==> src/rtl/router_output_ctrl.sv <==
// Output-side controller for one ring direction: arbitrates two requesters into two
// phase-interleaved VC buffers and drives the outgoing valid/ready link.
module router_output_ctrl #(
  parameter int unsigned DW      = 64,
  parameter int unsigned HOP_MSB = 55,
  parameter int unsigned HOP_LSB = 48
) (
  input  logic          clk,
  input  logic          rst,
  input  logic          polarity,
  input  logic [1:0]    in2out_req,
  output logic [1:0]    out2in_gnt,
  input  logic [DW-1:0] in2out_din0,
  input  logic [DW-1:0] in2out_din1,
  output logic          out2ch_vld,
  input  logic          ch2out_rdy,
  output logic [DW-1:0] out2ch_dout,
  output logic          out_vc_err
);

  localparam int unsigned HopW = HOP_MSB - HOP_LSB + 1;

  logic [DW-1:0] obuf_q [2];
  logic [DW-1:0] obuf_d [2];
  logic [1:0]    full_q, full_d;
  logic          rr_last_q, rr_last_d;
  logic          vc_err_q, vc_err_d;

  logic          wr_idx;
  logic          rd_idx;
  logic [1:0]    gnt;
  logic [DW-1:0] sel_din;
  logic [DW-1:0] din_mod;
  logic [HopW-1:0] hop;
  logic          send;

  // Internal side fills obuf[~p] while the link drains obuf[p].
  assign wr_idx = ~polarity;
  assign rd_idx = polarity;

  always_comb begin
    gnt = 2'b00;
    if (!rst && !full_q[wr_idx]) begin
      case (in2out_req)
        2'b01:   gnt = 2'b01;
        2'b10:   gnt = 2'b10;
        2'b11:   gnt = rr_last_q ? 2'b01 : 2'b10;
        default: gnt = 2'b00;
      endcase
    end
  end

  assign sel_din = gnt[1] ? in2out_din1 : in2out_din0;
  assign hop     = sel_din[HOP_MSB:HOP_LSB];

  always_comb begin
    din_mod                  = sel_din;
    din_mod[HOP_MSB:HOP_LSB] = hop >> 1;
  end

  assign out2ch_vld  = full_q[rd_idx] & ~rst;
  assign out2ch_dout = out2ch_vld ? obuf_q[rd_idx] : '0;
  assign send        = out2ch_vld & ch2out_rdy;
  assign out2in_gnt  = gnt;
  assign out_vc_err  = vc_err_q;

  always_comb begin
    full_d    = full_q;
    obuf_d    = obuf_q;
    rr_last_d = rr_last_q;
    vc_err_d  = vc_err_q;
    if (send) begin
      full_d[rd_idx] = 1'b0;
    end
    if (|gnt) begin
      full_d[wr_idx] = 1'b1;
      obuf_d[wr_idx] = din_mod;
      rr_last_d      = gnt[1];
      // Packet is still stored on a VC mismatch; only the sticky flag records it.
      if (sel_din[DW-1] != wr_idx) begin
        vc_err_d = 1'b1;
      end
    end
  end

  always_ff @(posedge clk) begin
    if (rst) begin
      obuf_q[0] <= '0;
      obuf_q[1] <= '0;
      full_q    <= 2'b00;
      rr_last_q <= 1'b1;
      vc_err_q  <= 1'b0;
    end else begin
      obuf_q[0] <= obuf_d[0];
      obuf_q[1] <= obuf_d[1];
      full_q    <= full_d;
      rr_last_q <= rr_last_d;
      vc_err_q  <= vc_err_d;
    end
  end

endmodule
==> config.mk <==
export PLATFORM = asap7
export DESIGN_NAME = router_output_ctrl
export DESIGN_NICKNAME = d
export VERILOG_FILES = /design/src/rtl/router_output_ctrl.sv
export SDC_FILE = /design/constraint.sdc
export NUM_CORES = 1
export LEC_CHECK = 0
export ABC_AREA = 0
export BUFFER_PORTS_ARGS = -buffer_cell BUFx2_ASAP7_75t_R
export CORE_UTILIZATION = 57
export CORNER = TC
export DETAILED_ROUTE_END_ITERATION = 10
export PLACE_DENSITY = 0.89
export SYNTH_ARGS = -nofsm -noshare
export SYNTH_HDL_FRONTEND = slang
export SYNTH_SLANG_ARGS = --single-unit
==> constraint.sdc <==
# times in ps, capacitances in fF
create_clock -name clk -period 280 [get_ports clk]
set_input_delay 28 -clock clk [delete_from_list [all_inputs] [get_ports clk]]
set_output_delay 28 -clock clk [all_outputs]
set_load 5 [all_outputs]
Word level (Yosys, flattened, before mapping)
Cells that the tools add are included.
{"block": "word_totals", "elab_cells": 54, "output_inout_bits": 68, "in_bits": 134, "regBits": 132}
{"block": "op_classes", "bitwise_logic": 9, "eq_ne": 4, "mux": 21, "n_reduce_logical": 8, "n_lt_le_gt_ge": 7}
{"operator": "$mux 64", "n": 6}
{"operator": "$bwmux 128", "n": 1}
{"operator": "$demux 64 s1", "n": 1}
{"operator": "$mux 2", "n": 4}
{"operator": "$mux 1", "n": 6}
{"operator": "$pmux 2 s3", "n": 1}
{"operator": "$eq 2x2->1 const B", "n": 2}
{"operator": "$ge 2x2->1 const B", "n": 2}
{"operator": "$logic_and 1x1->1", "n": 4}
{"operator": "$lt 1x2->1 const B", "n": 2}
{"operator": "$not 1->2", "n": 2}
{"operator": "$and 1x1->1", "n": 2}
{"operator": "$and 2x2->2", "n": 1}
{"operator": "$demux 1 s1", "n": 2}
{"operator": "$eq 2x1->1 const B", "n": 1}
{"operator": "$ge 1x1->1 const B", "n": 2}
{"operator": "$logic_not 1->1", "n": 2}
{"operator": "$lt 2x1->1 const B", "n": 1}
{"operator": "$not 1->1", "n": 2}
{"operator": "$not 2->2", "n": 1}
{"operator": "$or 2x2->2", "n": 1}
{"operator": "$reduce_and 2->1", "n": 1}
{"operator": "$reduce_or 2->1", "n": 1}
{"operator": "$ne 1x1->1", "n": 1}

Depth between registers and ports, before layout
Gate-level depths: netlist of the first run.
{"block": "depth", "depth_word": 9, "depth_mapped": 7, "mapped_depth_nobuf": 4}

Least setup slack after synthesis of the first run
OpenSTA, ideal clock, no wires.
{"block": "synth_timing", "kind": "register to register", "startpoint": "reg full_q[0]", "endpoint": "reg obuf_q[10] in the netlist's numbering", "arrival_ps": 211.3, "path_stages_with_launch": 7, "t_required_ps": 260.1, "setup_slack_ps": 48.8, "setup_ps": 19.9, "period_less_slack_ps": 231.2, "cell_sequence": "DFFHQNx1 > NAND2x2 > OA21x2 > BUFx12f > BUFx12f > OA31x2 > OA31x2"}
{"block": "synth_between", "elab_chain_cells": 7, "elab_cells_between_ends": 8, "classes_between": "5 x mux; 3 x reduce/logical"}
{"item": "start: declaration", "line": "25", "text": "logic [1:0] full_q, full_d;"}
{"item": "start signal: assignment", "line": "96", "text": "full_q <= full_d;"}
{"item": "$mux 1 (implied by the code) (*) (2 in a row)", "line": "43", "text": "if (!rst && !full_q[wr_idx]) begin"}
{"item": "$logic_not 1->1 (*)", "line": "43"}
{"item": "$logic_and 1x1->1 (*)", "line": "43"}
{"item": "$mux 2 (*)", "line": "43"}
{"item": "$mux 64", "line": "53", "text": "assign sel_din = gnt[1] ? in2out_din1 : in2out_din0;"}
{"item": "$bwmux 128", "line": "77", "text": "obuf_d[wr_idx] = din_mod;"}
{"item": "end: declaration", "line": "23", "text": "logic [DW-1:0] obuf_q [2];"}
Mark *: on every way between the ends. The rest lies on a longest branch, timed or not. The select of a mux whose other input is x is not followed.
A chain may end at the register's enable or synchronous reset.

Final worst setup path of the first run
{"block": "layout_timing", "startpoint": "reg full_q[0]", "endpoint": "out out2ch_dout[45]"}
{"block": "layout_between", "elab_chain_cells": 4}
{"item": "$mux 1 (implied by the code) (2 in a row)", "line": "61", "text": "assign out2ch_vld = full_q[rd_idx] & ~rst;"}
{"item": "$and 1x1->1", "line": "61"}
{"item": "$mux 64", "line": "62", "text": "assign out2ch_dout = out2ch_vld ? obuf_q[rd_idx] : '0;"}
{"item": "end: declaration", "line": "17", "text": "output logic [DW-1:0] out2ch_dout,"}
Every way passes these cells. The select of a mux whose other input is x is not followed.

==> metrics.csv, run 1 <==
metric,value,unit
fp-row-count,55,
max_cap_viol_count,0,
syn_area,130,um2
hold_slack,4.73,ps
required,252,ps
max_freq,2960,MHz
yosys_register_bits,130,
ir_drop,5.13,mV
hold_violations,0,
finalSetupTns,-4305,ps
p_leak,164,nW
final_common_cell,BUFx2,
avgSynthCellArea,0.156,um2
most-common-layout-cells,"BUFx2 (261), OA31x2 (189), DFFHQNx1 (130)",
place_inst,1072,
cpPeakStageDelay,63,ps
grt_start_max_net_pins,82,
die_y,17.1,um
coreArea,224,um2
path_max_fanout,13,
clock_path_buffers,2,
worstHoldPathType,input port to flip-flop,
h-tree-depth,4,
timing_max_transition_violations_final,0,
initial_core_util,58.1,%
cts_buffers,17,
cts.reportedPaths.clkPinSlew,17,ps
syn_to_final_growth,32.5,%
min_period,338,ps
synth_cells,836,
dp_hpwl,1.78,mm
topRoutingLayerUsed,M5,
root_buffer,BUFx4,
n_antenna_cell,0,
critPathLaunch,full_q[0],
first_global_vias,9652,
yosysSeqAreaShare,29.1,%
rr_worst_depth,9,
finalSetupViolations,167,
drt-total-wl,3.62,mm
grt_usage,12.9,%
r2r-start,full_q[0],
final_area,172,um2
worst-setup-path-type,flip-flop to output port,
ys_types,26,
placed_area,142,um2
dp_slack,13.3,ps
status,"finished, violations left",
wl_m3,1.89,mm
fin_ws,-57.8,ps
drcViolationCount,0,
power.density,10500,nW/um2
routed-via-count,10400,
r2r_end,obuf_q[98],
place.gp.congestion,0.556,
cp-end-kind,output port,
final_core_util,77.0,%
rrSetupSlack,-21,ps
grt_pass1_wl,4.94,mm
syn_nets,970,
wl_per_cell,2.80,um
total_power,1.80,mW
post_layout_nonfiller_instances,1293,
fin_nets,1304,
first_iter_violations,181,
drt_pass1_iterations,4,
clock_latency,83,ps
drive_gt1_share,60.8,%
postRouteAntennaNets,0,
fin_crit_sh,121,%
wl_m2,1.14,mm
ioPinCount,202,
crit_path_end,out2ch_dout[45],
routed_via_density,8.07,
fin_worst_skew,4.68,ps
relSlewSlack,28.6,%
worstPathArrival,310,ps
tightest_slew,228,ps
cts_tree,built,
fp.dieW,17.1,um
crit_chain,NAND2x1 > OA211x2 > BUFx6f > BUFx12f > OA211x2 > BUFx6f,
route.m4.wl,423,um
critPathLaunchType,flip-flop,
synth-warning-count,1,
failed_checks,setup timing,
cts_sinks,130,
grt.overflow.total,0,
portBuffers,198,
die-area,293,um2
grt_setup_unrepaired,true,
critical-path-slowest-cell,DFFHQNx1,
-- report_power, final --
| group | switching, mW | total (mW) | internal [mW] | leakage [nW] |
|---|---|---|---|---|
| sequential | 0.0322 | 0.636 | 0.604 | 29.1 |
| combinational | 0.226 | 0.462 | 0.236 | 125 |
| clock | 0.260 | 0.705 | 0.445 | 9.65 |
-- how the worst min path moves through the flow --
stage,depth (start not counted),from,end,slack (ps)
global route,4,in2out_din1[28],obuf_q[92],1
floorplan,2,ch2out_rdy,full_q[0],47
detailed placement,1,out_vc_err,out_vc_err,52
global placement,1,out_vc_err,out_vc_err,53
finish,4,in2out_din1[57],obuf_q[121],5
CTS,4,in2out_din1[25],obuf_q[25],2
-- registers in the layout, summed over array words and instances, names as in the netlist --
| register | flops |
|---|---|
| out_vc_err | 1 |
| full_q | 2 |
| rr_last_q | 1 |
| obuf_q | 126 |
-- area by class of cell --
class	instances	area (um2)
clock inverters	8	1.22
flip-flops and latches	130	37.9
tie cells	1	0.0437
clock buffers	24	5.64
fillers	766	51.4
well taps	110	3.21
inverters	71	3.16
multi-input cells	526	77.9
repair buffers	423	43.2
-- metal layers --
metal	up-vias	global-route usage, %
M4	166	3.13
M6	0	0
M3	852	27.4
M5	0	5.19
M7	-	0
M2	5626	27.1
M1	3787	-
-- Yosys cell counts --
cell type  instances  area, um2
NOR2x1             2      0.175
OA211x2           64       7.46
AND3x1             1     0.0875
OA31x2           189       41.3
OA22x2             1      0.146
BUFx12f            8       2.10
OAI22x1            1      0.146
BUFx4f             1      0.117
BUFx6f            18       2.62
TIELOx1            1     0.0437
BUFx3             27       2.36
INVx2              1     0.0583
INVx1             70       3.06
BUFx2             54       3.94
OA21x2             2      0.204
DFFHQNx1         130       37.9
AND4x1            63       6.43
AO221x1            3      0.437
OR3x1              2      0.175
AO21x1             1     0.0875
NAND2x2            1      0.146
AOI21x1          126       14.7
NAND2x1           65       5.69
XOR2x2             2      0.321
OAI21x1            2      0.233
OR4x1              1      0.102
-- critical path: cells and delay by family (launching register included) --
kind	cells	cell delay, ps
AOI/OAI and AO/OA	2	80
buffers and inverters	3	68
DFF	1	63
and+or+nand+nor	1	12
-- repair_timing --
item / in CTS / in global routing
setup buffers: 6 / 19
endpoints found under the setup margin: 66 / 138
gates cloned: 2 / 22
hold buffers: 145 / 0
pin swaps: 0 / 31
hold endpoints to repair: 130 / 0
gates resized for setup: 189 / 115
-- kinds of logic (layout without fill, tap and decap cells) --
logic type,Yosys count,after routing,synth area share (%)
AO/OA/AOI/OAI,389,389,49.8
XOR/XNOR,2,2,0.247
buffers and inverters,179,526,11.0
flip-flops,130,130,29.1
other,1,1,0.0336
AND/OR/NAND/NOR,135,135,9.84
No activity file was read; power rests on OpenSTA's default activity.
==> run 2, diff against run 1 <==
ABC_AREA = 1   (was 0)
CORE_UTILIZATION = 56   (was 57)
PLACE_DENSITY = 0.88   (was 0.89)
==> metrics.csv, run 2 <==
metric,value,unit,change
final_area,178,um2,was 172 um2
grt_usage,14.0,%,was 12.9%
die_y,16.7,um,was 17.1 um
clock_path_buffers,2,,unchanged
largest-register,obuf_q,,unchanged
synth_top_area_share,31.3,%,was 31.8%
nFillCells,689,,was 766
hold_slack,3.09,ps,was 4.73 ps
yosysSeqAreaShare,31.3,%,was 29.1%
clock_latency,84,ps,was 83 ps
yosys_register_bits,130,,unchanged
min_period,343,ps,was 338 ps
portBuffers,198,,unchanged
die-area,279,um2,was 293 um2
tightest_slew,216,ps,was 228 ps
place.gp.congestion,0.535,,was 0.556
required,252,ps,about the same
cts_buffers,17,,unchanged
wl_m3,2.03,mm,was 1.89 mm
area.sequential,37.9,um2,unchanged
ys_types,23,,was 26
synth-warning-count,1,,unchanged
coreArea,213,um2,was 224 um2
postRouteAntennaNets,0,,unchanged
syn_nets,1154,,was 970
fin_ws,-63.3,ps,was -57.8 ps
synth_cells,1020,,was 836
fin_crit_sh,123,%,was 121%
routed-via-count,11100,,was 10.4k
failed_checks,setup timing,,unchanged
initial_core_util,56.8,%,was 58.1%
n_antenna_cell,0,,unchanged
fin_nets,1502,,"was 1,304"
ioPinCount,202,,unchanged
synth_top_area_cell,DFFHQNx1,,was OA31x2
synthTopCellsByArea,"DFFHQNx1 (31%), AOI21x1 (13%), OAI21x1 (13%)",,"was OA31x2 (32%), DFFHQNx1 (29%), AOI21x1 (11%)"
relSlewSlack,32.4,%,was 28.6%
placed_area,135,um2,was 142 um2
finalSetupViolations,189,,was 167
grt_setup_unrepaired,true,,unchanged
max_cap_viol_count,0,,unchanged
wl_per_cell,2.54,um,was 2.80 um
first_global_vias,10500,,"was 9,652"
drcViolationCount,0,,unchanged
reg_top3,"obuf_q (126), full_q (2)",,unchanged
hold_violations,0,,unchanged
cts_sinks,130,,unchanged
yosys-top-cells-count,"AOI21x1 (132), OAI21x1 (131), AO21x1 (130), DFFHQNx1 (130), AND2x2 (125)",,"was OA31x2 (189), DFFHQNx1 (130), AOI21x1 (126)"
route.m4.wl,402,um,was 423 um
synth_ff_type,DFFHQNx1,,unchanged
cp-end-kind,output port,,unchanged
syn_area,121,um2,was 130 um2
cts.reportedPaths.clkPinSlew,17,ps,about the same
wl_m2,1.14,mm,about the same
worstHoldPathType,input port to flip-flop,,unchanged
grt_start_max_net_pins,67,,was 82
fp-row-count,54,,was 55
fin_worst_skew,5.76,ps,was 4.68 ps
grt.overflow.total,0,,unchanged
max_freq,2910,MHz,was 2960 MHz
multiInputGateArea,81.9,um2,was 77.9 um2
syn_to_final_growth,46.9,%,was 32.5%
synthArstFlopShare,0,%,unchanged
crit_path_frequent_cell,BUFx12f,,
yosysMostFrequentCell,AOI21x1,,was OA31x2
most-common-layout-cells,"BUFx2 (263), AOI21x1 (132), OAI21x1 (131)",,"was BUFx2 (261), OA31x2 (189), DFFHQNx1 (130)"
avgSynthCellArea,0.119,um2,was 0.156 um2
worst-setup-path-type,flip-flop to output port,,unchanged
critPathLaunchType,flip-flop,,unchanged
timing_max_transition_violations_final,0,,unchanged
root_buffer,BUFx4,,unchanged
status,"finished, violations left",,unchanged
fp.dieW,16.7,um,was 17.1 um
cpPeakStageDelay,55,ps,was 63 ps
critical-path-slowest-cell,DFFHQNx1,,unchanged
largest_reg_flops,126,,unchanged
routed_via_density,7.44,,was 8.07
drive_gt1_share,50.4,%,was 60.8%
grt_pass1_wl,5.09,mm,was 4.94 mm
h-tree-depth,4,,unchanged
path_max_fanout,10,,was 13
cts_tree,built,,unchanged
dp_hpwl,1.77,mm,was 1.78 mm
total_power,1.68,mW,was 1.80 mW
drt-total-wl,3.79,mm,was 3.62 mm
power.density,9470,nW/um2,"was 10,500 nW/um2"
final_common_cell,BUFx2,,unchanged
crit_chain,BUFx3 > AO21x1 > AO21x2 > INVx3 > BUFx12f > BUFx12f > AND2x2 > BUFx6f,,was NAND2x1 > OA211x2 > BUFx6f > BUFx12f > OA211x2 > BUFx6f
ir_drop,4.45,mV,was 5.13 mV
first_iter_violations,218,,was 181
worstPathArrival,315,ps,was 310 ps
drt_pass1_iterations,4,,unchanged
p_leak,202,nW,was 164 nW
## run 2: critical path: cells and delay by family (launching register included)
| kind | cells | cell delay [ps] |
|---|---|---|
| DFF | 1 | 55 |
| AOI/OAI and AO/OA | 2 | 49 |
| buffers and inverters | 5 | 99 |
| and+or+nand+nor | 1 | 24 |
## run 2: cell type report
cell class,count,area share [%]
timing repair inverter,3,0.197
timing repair buffer,416,25.4
tie,1,0.0246
sequential,130,21.3
tap,108,1.77
clock inverter,8,0.410
multi-input combinational,720,46.1
clock buffer,24,2.74
inverter,79,2.11
## run 2: cells by family after synthesis
group,count (synthesis),share of synthesized area (%)
AO/OA/AOI/OAI,394,34.8
AND/OR/NAND/NOR,326,23.8
buffers and inverters,169,10.1
flip-flops,130,31.3
other,1,0.0361
## run 2: per-layer routing
metal | part of all wire [%] | GRT usage, % | vias to the layer above
M5 | 5.7 | 5.34 | 2
M4 | 11 | 3.50 | 194
M2 | 30 | 27.6 | 5948
M3 | 54 | 31.4 | 882
M7 | 0 | 0 | -
M1 | - | - | 4055
M6 | 0 | 0 | 0
## run 2: path summary, 6_finish.rpt
path / from / to / slack (ps) / cells past startpoint
max: full_q[0] / out2ch_dout[30] / -63 / 8
min reg2reg: out_vc_err / out_vc_err / 55 / 1
min: in2out_din1[58] / obuf_q[122] / 3 / 5
max reg2reg: full_q[0] / obuf_q[51] / -16 / 12
## run 2: stage by stage
step | utilization [%] | TNS [ps] | instances | setup slack [ps]
after detailed placement | 63.2 | 0 | 1272 | 3.78
after floorplan | - | 0 | 1020 | 17.6
after global placement | 63.2 | 0 | 1272 | 5.23
after CTS | 75.2 | -3509 | 1453 | -59.0
final | 83.4 | -4303 | 1489 | -63.3
after global routing | 83.4 | -6028 | 1489 | -73.9
## run 2: timing repair
item,in CTS,in global routing
endpoints found under the hold margin,129,3
cloned,7,17
setup endpoints to repair,65,174
hold buffers,135,3
pin swaps,0,31
gates resized for setup,265,274
setup buffers,8,23
## run 2: where the power goes
part           internal (mW)  switching [mW]  leakage, nW
Combinational          0.218           0.242          165
Sequential             0.590          0.0133         28.8
Clock                  0.373           0.248         8.12
Total                   1.18           0.504          202
==> run 3, diff against run 2 <==
CELL_PAD_IN_SITES_DETAIL_PLACEMENT = 0   (was default)
CELL_PAD_IN_SITES_GLOBAL_PLACEMENT = 1   (was default)
CORE_UTILIZATION = 43   (was 56)
==> metrics.csv, run 3 (synthesized netlist as in run 2, its figures left out) <==
metric,value,unit,change
fin_ws,-60.4,ps,was -63.3 ps
fp-row-count,61,,was 54
power.density,9590,nW/um2,was 9470 nW/um2
rrSetupSlack,-19,ps,was -16 ps
drcViolationCount,0,,unchanged
p_leak,185,nW,was 202 nW
max_cap_viol_count,0,,unchanged
fin_nets,1475,,"was 1,502"
cts.reportedPaths.clkPinSlew,15,ps,was 17 ps
dp_hpwl,1.86,mm,was 1.77 mm
portBuffers,198,,unchanged
critPathLaunchType,flip-flop,,unchanged
cp-end-kind,output port,,unchanged
most-common-layout-cells,"BUFx2 (259), AOI21x1 (132), OAI21x1 (131)",,"was BUFx2 (263), AOI21x1 (132), OAI21x1 (131)"
die_y,18.8,um,was 16.7 um
routed-via-count,10200,,was 11.1k
root_buffer,BUFx4,,unchanged
fin_worst_skew,4.64,ps,was 5.76 ps
r2r-start,full_q[0],,unchanged
required,252,ps,about the same
hold_violations,0,,unchanged
failed_checks,setup timing,,unchanged
clock_path_buffers,2,,unchanged
fp.dieW,18.8,um,was 16.7 um
first_iter_violations,168,,was 218
dp_slack,5.52,ps,was 3.78 ps
final_area,170,um2,was 178 um2
ir_drop,3.22,mV,was 4.45 mV
hp-start,polarity,,was in2out_din1[58]
worstHoldPathType,input port to flip-flop,,unchanged
wl_per_cell,2.10,um,was 2.54 um
grt_start_max_net_pins,103,,was 67
r2r_end,obuf_q[56],,was obuf_q[51]
timing_max_transition_violations_final,0,,unchanged
reg_top3,"obuf_q (126), full_q (2)",,unchanged
n_antenna_cell,0,,unchanged
cts_tree,built,,unchanged
hold_slack,4.04,ps,was 3.09 ps
finalSetupTns,-4751,ps,was -4303 ps
status,"finished, violations left",,unchanged
nFillCells,1329,,was 689
place.gp.congestion,0.532,,was 0.535
drt_pass1_iterations,6,,was 4
postRouteAntennaNets,0,,unchanged
clock_latency,83,ps,was 84 ps
syn_to_final_growth,40.3,%,was 46.9%
min_path_cells,5,,unchanged
tightest_slew,249,ps,was 216 ps
min_period,340,ps,was 343 ps
h-tree-depth,4,,unchanged
routed_via_density,6.90,,was 7.44
worstPathArrival,312,ps,was 315 ps
initial_core_util,43.9,%,was 56.8%
largest-register,obuf_q,,unchanged
area.sequential,37.9,um2,unchanged
first_global_vias,9713,,was 10.5k
multiInputGateArea,79.7,um2,was 81.9 um2
coreArea,276,um2,was 213 um2
grt_usage,10.2,%,was 14.0%
grt_setup_unrepaired,true,,unchanged
ioPinCount,202,,unchanged
fin_crit_sh,122,%,was 123%
path_max_fanout,7,,was 10
cts_sinks,130,,unchanged
max_freq,2940,MHz,was 2910 MHz
cts_buffers,17,,unchanged
drt-total-wl,3.10,mm,was 3.79 mm
die-area,353,um2,was 279 um2
rr_worst_depth,10,,was 12
largest_reg_flops,126,,unchanged
drive_gt1_share,45.0,%,was 50.4%
finalSetupViolations,173,,was 189
hold_end,out_vc_err,,was obuf_q[122]
total_power,1.63,mW,was 1.68 mW
worst-setup-path-type,flip-flop to output port,,unchanged
grt_pass1_wl,4.58,mm,was 5.09 mm
placed_area,136,um2,was 135 um2
grt.overflow.total,0,,unchanged
final_common_cell,BUFx2,,unchanged
relSlewSlack,22.2,%,was 32.4%
==> run 3: changes by cell type in the layout (fill, tap and decap cells not counted), sizes merged <==
cell	before	now
BUF	440	416
INV	90	87
==> run 3: how the worst max path moves through the flow <==
| stage | end | slack [ps] | startpoint | cells past startpoint |
|---|---|---|---|---|
| after floorplan | obuf_q[10] | 18 | full_q[0] | 9 |
| after global placement | obuf_q[8] | 7 | polarity | 9 |
| after detailed placement | obuf_q[9] | 6 | polarity | 9 |
| after CTS | out2ch_dout[18] | -63 | full_q[0] | 8 |
| after global routing | out2ch_dout[15] | -72 | full_q[0] | 8 |
| final | out2ch_dout[47] | -60 | full_q[0] | 8 |
==> run 3: what timing repair did <==
| action | CTS | global route |
|---|---|---|
| hold buffers | 129 | 0 |
| pin swaps | 4 | 21 |
| endpoints found under the setup margin | 99 | 178 |
| hold endpoints to repair | 129 | 0 |
| gates resized for setup | 271 | 144 |
| setup buffers | 10 | 4 |
| cloned | 7 | 9 |
==> run 3: stage by stage <==
| stage | util, % | cells |
|---|---|---|
| after floorplan | - | 1020 |
| after global placement | 49.2 | 1288 |
| after detailed placement | 49.2 | 1288 |
| after CTS | 58.3 | 1466 |
| after global routing | 61.6 | 1476 |
| final | 61.6 | 1476 |
==> run 3: power by group <==
part	internal [mW]	switching, mW
sequential	0.590	0.0121
combinational	0.190	0.216
clock	0.375	0.245
==> run 3: final cells by class <==
cell class,instances,share of cell area [%]
clock inverter,8,0.420
clock buffer,24,2.89
inverter,79,2.15
timing repair buffer,392,23.2
tie,1,0.0257
multi-input combinational,720,46.9
sequential,130,22.3
tap,122,2.09
==> run 3: critical path: stages, from the launching register on <==
cell	delay, ps
DFFHQNx1	53
BUFx3	23
AO21x1	20
AO21x2	29
INVx3	15
BUFx6f	24
BUFx12f	21
AND2x4	20
BUFx6f	18
==> run 3: metal layers <==
layer | wire length, um | share of wire (%) | vias to the layer above | global-route usage [%]
M4 | 273 | 8.8 | 133 | 2.77
M1 | - | - | 4001 | -
M5 | 131 | 4.2 | 0 | 3.25
M7 | 0 | 0 | - | 0
M6 | 0 | 0 | 0 | 0
M2 | 1150 | 37 | 5481 | 22.1
M3 | 1540 | 50 | 575 | 21.3
